File: config.mk
export PLATFORM = ihp-sg13g2
export DESIGN_NAME = pc_unit
export DESIGN_NICKNAME = d
export VERILOG_FILES = /design/src/rtl/cpu_pkg.sv /design/src/rtl/mux_n_to_1.sv /design/src/rtl/pc_unit.sv
export SDC_FILE = /design/constraint.sdc
export NUM_CORES = 1
export LEC_CHECK = 0
export BUFFER_PORTS_ARGS = -buffer_cell sg13g2_buf_2
export CAP_MARGIN = 40
export CORE_UTILIZATION = 30
export CTS_BUF_LIST = sg13g2_buf_4 sg13g2_buf_8
export DETAILED_ROUTE_END_ITERATION = 6
export PLACE_DENSITY_LB_ADDON = 0.2
export SYNTH_ARGS = -nofsm -noshare
export SYNTH_HDL_FRONTEND = slang
export SYNTH_HIERARCHICAL = 1
export SYNTH_SLANG_ARGS = --single-unit
File: constraint.sdc
create_clock -name clk -period 1.6 [get_ports clk]
set_clock_uncertainty 0.1 [all_clocks]
set_input_delay 0.16 -clock clk [delete_from_list [all_inputs] [get_ports clk]]
set_output_delay 0.16 -clock clk [all_outputs]
set_load 0.05 [all_outputs]
File: src/rtl/cpu_pkg.sv
// Shared CPU encodings: branch condition modes, exception cause codes and PC sequencer states.
// Also provides the branch-condition decode used by the PC unit.
package cpu_pkg;

  // Branch condition modes carried on cond_mode
  localparam logic [1:0] COND_EQ  = 2'b00;  // zero
  localparam logic [1:0] COND_NE  = 2'b01;  // !zero
  localparam logic [1:0] COND_LEZ = 2'b10;  // neg | zero
  localparam logic [1:0] COND_GTZ = 2'b11;  // !neg & !zero

  // Exception cause codes; 2'b11 is reserved
  localparam logic [1:0] CAUSE_OPC   = 2'b00;
  localparam logic [1:0] CAUSE_OVF   = 2'b01;
  localparam logic [1:0] CAUSE_ALIGN = 2'b10;

  // PC sequencer states
  localparam logic [0:0] ST_RUN = 1'b0;
  localparam logic [0:0] ST_EXC = 1'b1;

  // Historic handler entry; accepted as an exception vector despite its low bits
  localparam logic [31:0] LEGACY_EXC_VECTOR = 32'h0000_00FF;

  typedef logic [1:0] cause_t;
  typedef logic [1:0] cond_mode_t;

  function automatic logic cond_eval(input cond_mode_t mode, input logic zero, input logic neg);
    logic ok;
    ok = 1'b0;
    case (mode)
      COND_EQ:  ok = zero;
      COND_NE:  ok = ~zero;
      COND_LEZ: ok = neg | zero;
      COND_GTZ: ok = ~neg & ~zero;
      default:  ok = 1'b0;
    endcase
    return ok;
  endfunction

endpackage

File: src/rtl/mux_n_to_1.sv
// Parametrised N-way mux over a flattened source bus.
// Out-of-range selects fall through to the last source.
module mux_n_to_1 #(
  parameter int unsigned WIDTH = 32,
  parameter int unsigned NSRC  = 6,
  parameter int unsigned SEL_W = $clog2(NSRC)
) (
  input  logic [NSRC*WIDTH-1:0] src_flat,
  input  logic [SEL_W-1:0]      sel,
  output logic [WIDTH-1:0]      dout
);

  if (NSRC < 2) begin : g_bad_nsrc
    $error("mux_n_to_1: NSRC must be at least 2");
  end

  always_comb begin
    dout = src_flat[(NSRC-1)*WIDTH +: WIDTH];
    for (int unsigned i = 0; i < NSRC; i++) begin
      if (sel == SEL_W'(i)) begin
        dout = src_flat[i*WIDTH +: WIDTH];
      end
    end
  end

endmodule

File: src/rtl/pc_unit.sv
// Program counter unit: next-PC source mux, PC register, branch write enable,
// misalignment detection and a two-state exception sequencer (EPC/cause, vector redirect).
module pc_unit
  import cpu_pkg::*;
#(
  parameter int unsigned     WIDTH      = 32,
  parameter int unsigned     NSRC       = 6,
  parameter int unsigned     SEL_W      = $clog2(NSRC),
  parameter logic [WIDTH-1:0] RESET_PC   = 32'h0000_0000,
  parameter logic [WIDTH-1:0] EXC_VECTOR = 32'h0000_00FF
) (
  input  logic                  clk,
  input  logic                  reset,
  input  logic [NSRC*WIDTH-1:0] src_flat,
  input  logic [SEL_W-1:0]      sel,
  input  logic                  pc_write,
  input  logic                  pc_write_cond,
  input  logic [1:0]            cond_mode,
  input  logic                  zero,
  input  logic                  neg,
  input  logic                  exc_req,
  input  logic [1:0]            exc_cause,
  output logic [WIDTH-1:0]      next_pc,
  output logic [WIDTH-1:0]      pc,
  output logic [WIDTH-1:0]      epc,
  output logic [1:0]            cause,
  output logic                  busy
);

  if (WIDTH < 2) begin : g_bad_width
    $error("pc_unit: WIDTH must be at least 2");
  end
  if (RESET_PC[1:0] != 2'b00) begin : g_bad_reset_pc
    $error("pc_unit: RESET_PC must be word-aligned");
  end
  // The legacy 0xFF handler entry is loaded directly by the sequencer and is tolerated
  if ((EXC_VECTOR[1:0] != 2'b00) && (EXC_VECTOR != WIDTH'(LEGACY_EXC_VECTOR)))
  begin : g_bad_exc_vector
    $error("pc_unit: EXC_VECTOR must be word-aligned");
  end

  logic [0:0]       state_q, state_d;
  logic [WIDTH-1:0] pc_q, pc_d;
  logic [WIDTH-1:0] epc_q, epc_d;
  cause_t           cause_q, cause_d;

  logic cond_ok;
  logic we;
  logic misaligned;

  mux_n_to_1 #(
    .WIDTH (WIDTH),
    .NSRC  (NSRC),
    .SEL_W (SEL_W)
  ) u_src_mux (
    .src_flat (src_flat),
    .sel      (sel),
    .dout     (next_pc)
  );

  assign cond_ok    = cond_eval(cond_mode, zero, neg);
  assign we         = pc_write | (pc_write_cond & cond_ok);
  assign misaligned = we & (next_pc[1:0] != 2'b00);

  always_comb begin
    state_d = state_q;
    pc_d    = pc_q;
    epc_d   = epc_q;
    cause_d = cause_q;
    case (state_q)
      ST_RUN: begin
        // Exception entry freezes pc; the pending write is suppressed, not deferred
        if (exc_req) begin
          epc_d   = pc_q;
          cause_d = exc_cause;
          state_d = ST_EXC;
        end else if (misaligned) begin
          epc_d   = pc_q;
          cause_d = CAUSE_ALIGN;
          state_d = ST_EXC;
        end else if (we) begin
          pc_d = next_pc;
        end
      end
      ST_EXC: begin
        // Requests arriving here are dropped
        pc_d    = EXC_VECTOR;
        state_d = ST_RUN;
      end
      default: state_d = ST_RUN;
    endcase
  end

  always_ff @(posedge clk or posedge reset) begin
    if (reset) begin
      state_q <= ST_RUN;
      pc_q    <= RESET_PC;
      epc_q   <= '0;
      cause_q <= '0;
    end else begin
      state_q <= state_d;
      pc_q    <= pc_d;
      epc_q   <= epc_d;
      cause_q <= cause_d;
    end
  end

  assign pc    = pc_q;
  assign epc   = epc_q;
  assign cause = cause_q;
  assign busy  = (state_q == ST_EXC);

endmodule

==> run summary, run 1 <==
maximum resistive drop on vdd = 5660 uV
clock transition at the register clock pins on the worst setup and hold paths after CTS = 0.03 ns
Detail Route Antenna Nets = 0
Worst Tran Pin Value = 0.230 ns
vias after detailed routing = 4967
number of distinct library cells after synthesis = 29
maximum clock insertion buffer count = 2
Placed Instances = 874
antenna fix cells = 0
routed via count divided by cell count = 5.48
Syn-to-layout area delta = 38.5%
Die Area = 44800 um2
critical path launch point type = input pin
total global-route track usage = 8.92%
first-pass GRT wire length = 43300 um
Max H-tree Level = 4
setup violation total in the final timing report = 0
minimum clock period after layout = 1.52 ns
wirelength, routed = 30300 um
combined area of all synthesized cells = 9370 um2
vias in the first global route = 5623
drt pass-1 iters = 4
number of rows in the core area = 46
hpwl dp = 26200 um
synthesized area per cell = 18.1 um2
number of nets in the synthesized netlist = 723
number of warnings printed during yosys synthesis = 4
flip-flop and latch count after synthesis = 67
number of well taps = 0
number of max-slew violations in the final report = 0
effective utilization at floorplan = 30.6%
max-fanout violation count = 1
relative slew slack = 90.8%
hold crit path type = input pin to flip-flop
non-filler instance count after layout = 906
Post-CTS Setup Bufs = 0
fill cell instance count of the final layout = 1917
CTS Root Buffer Type = buf_8
setup repair after global routing missed its margin = no
fmax = 0.658 GHz
violated checks = fanout limit
vertical extent of the die = 212 um
top fanout value on the critical path = 8
synthesized instance count = 517
number of hold-slack violations in the final timing report = 0
IO Port Bufs = 304
WL per Instance = 33.4 um
number of antenna violations at the first check in global routing = 0
pin count of the biggest net entering global routing = 17
number of nets in the layout = 1101
run status = finished with violations
required time worst endpoint = 1.34 ns
Remaining Overflow, GRT = 0
Clk Latency, worst-skew pair = 0.23 ns
critical setup path kind = input pin to primary output
number of buffers inserted during clock tree synthesis = 17
sequential fraction of the synthesis area = 35.0%
crit path DAT = 1.26 ns
count of pins on the block boundary = 305
post-route fraction of the period consumed by the critical path = 95.0%
capturing element type of the critical path = primary output
worst hold slack = 0.0542 ns
post-route total power = 5.52 mW
areal power density over the cells = 425 nW/um2
initial DRC count = 180
placeable core region = 30600 um2
fraction of final layout cells sized beyond drive strength 1 = 55.7%
TritonCTS clock tree = built
Num Clock Sinks = 67
max-capacitance violation count = 0
routability cong. = 0.583
DRC Markers = 0
overall die width = 212 um
post-route core utilization = 42.4%
leakage dissipation = 1190 nW
[cell usage in the layout (no fill, tap or decap), drive strengths merged]
| cell | instances |
|---|---|
| dfrbpq | 67 |
| nor2 | 34 |
| or2 | 14 |
| o21ai | 2 |
| nor4 | 32 |
| and2 | 1 |
| a21o | 2 |
| a21oi | 35 |
| dlygate4sd3 | 2 |
| xnor2 | 1 |
| nand3b | 1 |
| nand2 | 1 |
| inv | 19 |
| nand2b | 65 |
| nor2b | 50 |
| buf | 420 |
| nor3 | 66 |
| mux2 | 94 |
[critical path, stage by stage]
cell and delay [ns]:
buf_2 0.12, buf_2 0.17, buf_2 0.17, mux2_1 0.13, nor2_1 0.05, nor4_2 0.24
buf_2 0.21
[per-stage QoR]
| step | worst slack [ns] | TNS (ns) | area (um2) |
|---|---|---|---|
| 6_report | 0.0807 | 0 | 13000 |
| 5_1_grt | 0.000414 | 0 | 13000 |
| 4_1_cts | 0.0472 | 0 | 13000 |
| 3_5_place_dp | -0.00323 | -0.00990 | 12500 |
| 3_3_place_gp | 0.0651 | 0 | 12500 |
| 2_1_floorplan | -0.247 | -10.18 | 9450 |
[sequential cells by signal, indices dropped and copies added (netlist names)]
signal	cells
pc	32
epc	32
cause	2
busy	1
[cells in the mapped netlist]
master	n	area, um2
nor4_1	2	21.8
nand2_1	1	7.26
inv_4	1	10.9
a21oi_2	31	450
nand2b_2	61	885
nand2b_1	4	36.3
nor4_2	30	653
nand3b_1	1	12.7
nor3_1	66	599
or2_1	14	127
nor2_1	33	240
buf_1	13	94.3
a21oi_1	4	36.3
buf_16	2	90.7
buf_8	14	330
inv_8	1	18.1
o21ai_1	2	18.1
a21o_1	2	25.4
nor2_2	1	10.9
nor2b_1	48	435
dfrbpq_1	67	3280
buf_4	6	87.1
mux2_2	14	279
nor2b_2	2	25.4
buf_2	11	99.8
and2_1	1	9.07
xnor2_1	1	14.5
mux2_1	80	1450
inv_1	4	21.8
[cell type report]
cell class	instances	area, um2	area share, %
Multi-Input combinational cell	398	5370	41.4
Timing Repair Buffer	405	3800	29.3
Sequential cell	67	3280	25.3
Clock buffer	17	401	3.09
Clock inverter	13	70.8	0.545
Inverter	6	52.6	0.405
[layer usage]
| metal | routed length [um] | vias up | track usage (%) |
|---|---|---|---|
| Metal4 | 289 | 4 | 0 |
| Metal2 | 15200 | 2287 | 20.5 |
| Metal5 | 7 | - | 0 |
| Metal1 | - | 2618 | - |
| Metal3 | 14800 | 58 | 15.6 |
[worst paths after layout]
| path | startpoint | to | slack (ns) | cells past startpoint |
|---|---|---|---|---|
| max | sel[1] | next_pc[3] | 0.08 | 7 |
| min | exc_req | cause[0] | 0.05 | 3 |
| max reg2reg | busy | pc[19] | 0.52 | 5 |
| min reg2reg | cause[0] | cause[0] | 0.19 | 2 |
| max in group asynchronous | reset | epc[19] | 0.88 | 4 |
| min in group asynchronous | reset | pc[28] | 0.11 | 2 |
[power by group]
part | switching [mW] | total (mW) | internal [mW]
logic | 0.940 | 1.71 | 0.772
clock network | 0.508 | 1.31 | 0.796
registers | 0.0689 | 2.50 | 2.43
total | 1.52 | 5.52 | 4.00
[logic make-up after synthesis]
| logic type | synth area share [%] |
|---|---|
| compound gates | 5.65 |
| xor+xnor | 0.155 |
| buf+inv | 8.03 |
| flops | 35.0 |
| mux | 18.5 |
| simple gates | 32.7 |
[repair_timing]
item | in CTS | in global routing
endpoints found under the hold margin | 2 | 0
resized for setup | 0 | 5
endpoints found under the setup margin | 0 | 7
hold buffers | 2 | 0
Note: power is estimated with default switching activity, not from simulation.
==> inputs of run 2 (changes only) <==
--- a/config.mk
+++ b/config.mk
@@ -7,7 +7,7 @@
 export LEC_CHECK = 0
 export BUFFER_PORTS_ARGS = -buffer_cell sg13g2_buf_2
 export CAP_MARGIN = 40
-export CORE_UTILIZATION = 30
+export CORE_UTILIZATION = 44
 export CTS_BUF_LIST = sg13g2_buf_4 sg13g2_buf_8
 export DETAILED_ROUTE_END_ITERATION = 6
 export PLACE_DENSITY_LB_ADDON = 0.2
==> run 2 against run 1 <==
The flow still finishes with violations (fanout limit). Combinational power is 3% lower. Sequential power about the same. Non-clock buffer count is 27 lower. Core utilization up 18 points. Sequential share of layout area up 0.57 points. Highest routed layer unchanged.
==> run summary, run 2 (same netlist as run 1, synthesis figures left out) <==
critical setup path kind = input pin to primary output
run status = finished with violations
CP Cell Sequence = buf_2, nor2b_2, buf_1, buf_1, nand2b_2, a21oi_2, nor4_2, buf_2
most common cell after layout, fill and taps aside = buf_2
TritonCTS clock tree = built
top fanout value on the critical path = 8
number of antenna violations at the first check in global routing = 0
violated checks = fanout limit
maximum resistive drop on vdd = 3590 uV
critical path launch point type = input pin
Detail Route Antenna Nets = 0
clock transition at the register clock pins on the worst setup and hold paths after CTS = 0.03 ns
Syn-to-layout area delta = 35.4%
library cell contributing the largest single delay on the critical path = buf_1
CTS Root Buffer Type = buf_8
pin count of the biggest net entering global routing = 17
setup repair after global routing missed its margin = no
areal power density over the cells = 428 nW/um2
Clk Latency, worst-skew pair = 0.22 ns
vias after detailed routing = 4962
initial DRC count = 301
hpwl dp = 23800 um
most frequent cells in the layout = buf_2 (313), mux2_1 (80), dfrbpq_1 (67)
Max H-tree Level = 4
Remaining Overflow, GRT = 0
setup violation total in the final timing report = 0
max-capacitance violation count = 0
first-pass GRT wire length = 41300 um
WL per Instance = 32.1 um
required time worst endpoint = 1.34 ns
number of rows in the core area = 38
placeable core region = 20900 um2
vertical extent of the die = 181 um
Num Clock Sinks = 67
effective utilization at floorplan = 44.9%
number of buffers inserted during clock tree synthesis = 17
Die Area = 32700 um2
fraction of final layout cells sized beyond drive strength 1 = 56.2%
capturing element type of the critical path = primary output
buffer and inverter count on the worst path = 4
hold crit path type = input pin to flip-flop
number of hold-repair buffers added at the cts stage = 0
Worst Tran Pin Value = 0.266 ns
drt pass-1 iters = 6
Largest stage delay, worst path = 0.22 ns
fin area = 12700 um2
minimum clock period after layout = 1.50 ns
routability cong. = 0.619
number of hold-slack violations in the final timing report = 0
number of nets in the layout = 1074
relative slew slack = 89.4%
fmax = 0.665 GHz
Placed Area = 12200 um2
number of well taps = 0
number of max-slew violations in the final report = 0
routed via count divided by cell count = 5.65
DRC Markers = 0
crit path DAT = 1.24 ns
leakage dissipation = 607 nW
worst hold slack = 0.0365 ns
antenna fix cells = 0
max-fanout violation count = 1
post-route fraction of the period consumed by the critical path = 93.9%
vias in the first global route = 5468
IO Port Bufs = 304
maximum clock insertion buffer count = 2
overall die width = 181 um
total global-route track usage = 11.3%
critical path's top delay family = buffers and inverters
wirelength, routed = 28200 um
count of pins on the block boundary = 305
[run 2: changes by cell type in the layout (fill, tap and decap cells not counted), moves of 2 or more]
| cell | change |
|---|---|
| buf_1 | -14 |
| buf_2 | -10 |
| buf_4 | +2 |
| buf_8 | -2 |
| dlygate4sd3_1 | -2 |
[run 2: per-layer routing]
| layer | GRT usage (%) | wire (um) | vias up |
|---|---|---|---|
| Metal2 | 27.0 | 14500 | 2320 |
| Metal3 | 18.8 | 13200 | 79 |
| Metal4 | 0.0820 | 400 | 8 |
| Metal1 | - | - | 2555 |
| Metal5 | 0.149 | 165 | - |
[run 2: power by group]
part	switching, mW	internal [mW]
Combinational	0.927	0.732
Sequential	0.0713	2.43
Clock	0.474	0.796
[run 2: worst paths after layout]
kind	slack, ns	start	to	cells past startpoint
max	0.1	sel[2]	next_pc[3]	8
min	0.04	exc_cause[1]	cause[1]	3
max reg2reg	0.51	busy	pc[18]	4
min reg2reg	0.22	cause[1]	cause[1]	2
max in group asynchronous	0.80	reset	epc[15]	4
min in group asynchronous	0.26	reset	pc[4]	3
[run 2: cell type report]
cell class / instances / area [um2]
Sequential cell: 67 / 3280
Inverter: 6 / 52.6
Clock inverter: 13 / 70.8
Fill cell: 1100 / 8200
Clock buffer: 17 / 401
Multi-Input combinational cell: 398 / 5370
Timing Repair Buffer: 378 / 3510
[run 2: stage by stage]
step                      std cells  utilization (%)  setup slack, ns  setup TNS, ns  power (mW)
after floorplan                 517                -           -0.247         -10.18        3.66
after global placement          850             58.3           0.0256              0        4.15
after detailed placement        850             58.3          -0.0185        -0.0290        4.17
after CTS                       880             60.6          0.00634              0        5.45
after global routing            879             60.8           0.0233              0        5.63
final                           879             60.8           0.0968              0        5.43
[run 2: what timing repair did]
action,in CTS,in global routing
gates resized for setup,1,12
setup endpoints to repair,1,12
setup buffers,0,0
[run 2: worst min-delay path: stages]
cell and delay (ns):
buf_2 0.05, nor3_1 0.03, a21oi_1 0.05
==> inputs of run 3 (changes only) <==
--- a/config.mk
+++ b/config.mk
@@ -7,6 +7,7 @@
 export LEC_CHECK = 0
 export BUFFER_PORTS_ARGS = -buffer_cell sg13g2_buf_2
 export CAP_MARGIN = 40
+export CORE_ASPECT_RATIO = 0.9
 export CORE_UTILIZATION = 44
 export CTS_BUF_LIST = sg13g2_buf_4 sg13g2_buf_8
 export DETAILED_ROUTE_END_ITERATION = 6
==> run 3 against run 2 <==
The run still ends with fanout limit unresolved. Sequential share of layout area fell by 0.21 points. Fmax down 2.3%. Via count fell by 0.73%. Clock power about the same. Global-route usage is 0.16 points lower. Worst hold slack worse by 0.015 ns. Non-clock buffer count rose by 11.
==> run summary, run 3 (same netlist as run 1, synthesis figures left out) <==
fraction of final layout cells sized beyond drive strength 1 = 56.1%
Sequential cell area = 3280 um2
hpwl dp = 24200 um
routed via count divided by cell count = 5.53
post-route total power = 5.44 mW
most prevalent standard cell on the critical path = buf_2
max-fanout violation count = 1
setup_tns = 0 ns
pin count of the biggest net entering global routing = 17
proportion of power drawn by combinational gates = 30.7%
Num Clock Sinks = 67
vias after detailed routing = 4926
crit path DAT = 1.28 ns
fill cell instance count of the final layout = 1136
initial DRC count = 188
Die Area = 32800 um2
WL per Instance = 31.5 um
library cell contributing the largest single delay on the critical path = buf_1
Final WS setup = 0.0620 ns
minimum clock period after layout = 1.54 ns
Worst Tran Pin Value = 0.297 ns
DRC Markers = 0
maximum resistive drop on vdd = 8280 uV
critical path launch point type = input pin
Placement Setup Slack = -0.0143 ns
area used by multi-input combinational logic = 5370 um2
number of well taps = 0
effective utilization at floorplan = 45.0%
number of antenna violations at the first check in global routing = 0
Syn-to-layout area delta = 36.5%
vias in the first global route = 5417
overall die width = 189 um
CTS Root Buffer Type = buf_8
required time worst endpoint = 1.34 ns
hold crit path type = input pin to flip-flop
leakage dissipation = 593 nW
antenna fix cells = 0
Max H-tree Level = 4
internal portion of total power = 3.97 mW
CP Cell Sequence = buf_2, nor2b_2, buf_8, buf_1, nand2b_2, a21oi_2, nor4_2, buf_2
TritonCTS clock tree = built
worst hold slack = 0.0217 ns
Switching Share = 27.0%
setup violation total in the final timing report = 0
number of hold-slack violations in the final timing report = 0
Post-CTS Setup Bufs = 0
relative contribution of sequential cells to total power = 45.9%
number of nets in the layout = 1085
IO Port Bufs = 304
maximum clock insertion buffer count = 2
count of pins on the block boundary = 305
most common cell after layout, fill and taps aside = buf_2
placeable core region = 20800 um2
Remaining Overflow, GRT = 0
Largest stage delay, worst path = 0.26 ns
wirelength, routed = 28000 um
clock transition at the register clock pins on the worst setup and hold paths after CTS = 0.03 ns
areal power density over the cells = 425 nW/um2
clock group share of total power = 23.3%
run status = finished with violations
post-route fraction of the period consumed by the critical path = 96.1%
critical setup path kind = input pin to primary output
drt pass-1 iters = 6
setup repair after global routing missed its margin = no
switching power = 1.47 mW
first-pass GRT wire length = 40700 um
violated checks = fanout limit
number of rows in the core area = 36
top fanout value on the critical path = 8
capturing element type of the critical path = primary output
Clk Latency, worst-skew pair = 0.22 ns
Detail Route Antenna Nets = 0
vertical extent of the die = 173 um
number of buffers inserted during clock tree synthesis = 17
count of cells along the worst hold path = 3
number of max-slew violations in the final report = 0
relative slew slack = 88.2%
most frequent cells in the layout = buf_2 (324), mux2_1 (80), dfrbpq_1 (67)
depth of the most critical reg-to-reg path = 5
total global-route track usage = 11.1%
fin area = 12800 um2
routability cong. = 0.618
fmax = 0.650 GHz
max-capacitance violation count = 0
Placed Area = 12300 um2
==> run 3: cell count changes in the layout (fill, tap and decap cells not counted) <==
cell	delta
a21oi_1	+1
a21oi_2	-1
dlygate4sd3_1	+1
buf_8	+4
buf_4	-9
buf_2	+11
buf_1	+4
==> run 3: cell type report <==
type,count,area share [%]
inverters,6,0.411
flip-flops and latches,67,25.6
multi-input cells,398,41.9
clock inverters,13,0.553
repair buffers,389,28.3
clock buffers,17,3.13
==> run 3: layer usage <==
metal	vias to the layer above	routed length, um	GRT usage (%)
Metal4	0	320	0
Metal3	60	13500	19.2
Metal5	-	0	0
Metal2	2279	14200	26.0
Metal1	2587	-	-
==> run 3: power groups by stage <==
stage	logic (mW)	registers, mW	clock network [mW]
3_3_place_gp	1.65	2.52	0
5_1_grt	1.77	2.51	1.37
4_1_cts	1.67	2.50	1.29
2_1_floorplan	0.912	2.75	0
3_5_place_dp	1.67	2.52	0
6_report	1.67	2.50	1.27
==> run 3: worst max-delay path: cells and delay by family <==
family / cells / cell delay (ns)
buf+inv: 4 / 0.64
simple gates: 3 / 0.35
compound gates: 1 / 0.10
==> run 3: final timing paths <==
kind | to | slack (ns) | from
hold reg to reg | cause[1] | 0.19 | cause[1]
setup reg to reg | pc[21] | 0.53 | busy
min in group asynchronous | epc[23] | 0.11 | reset
hold / removal | cause[1] | 0.02 | exc_cause[1]
max in group asynchronous | pc[16] | 0.89 | reset
setup / recovery | next_pc[28] | 0.06 | sel[2]
==> run 3: what timing repair did <==
action                                 4_1_cts  5_1_grt
hold buffers                                 1        0
setup endpoints to repair                    0       20
resized for setup                            0       10
endpoints found under the hold margin        1        0
==> run 3: through the flow <==
stage	cells	utilization [%]
2_1_floorplan	517	-
3_3_place_gp	860	59.0
3_5_place_dp	860	59.0
4_1_cts	891	61.3
5_1_grt	890	61.4
6_report	890	61.4
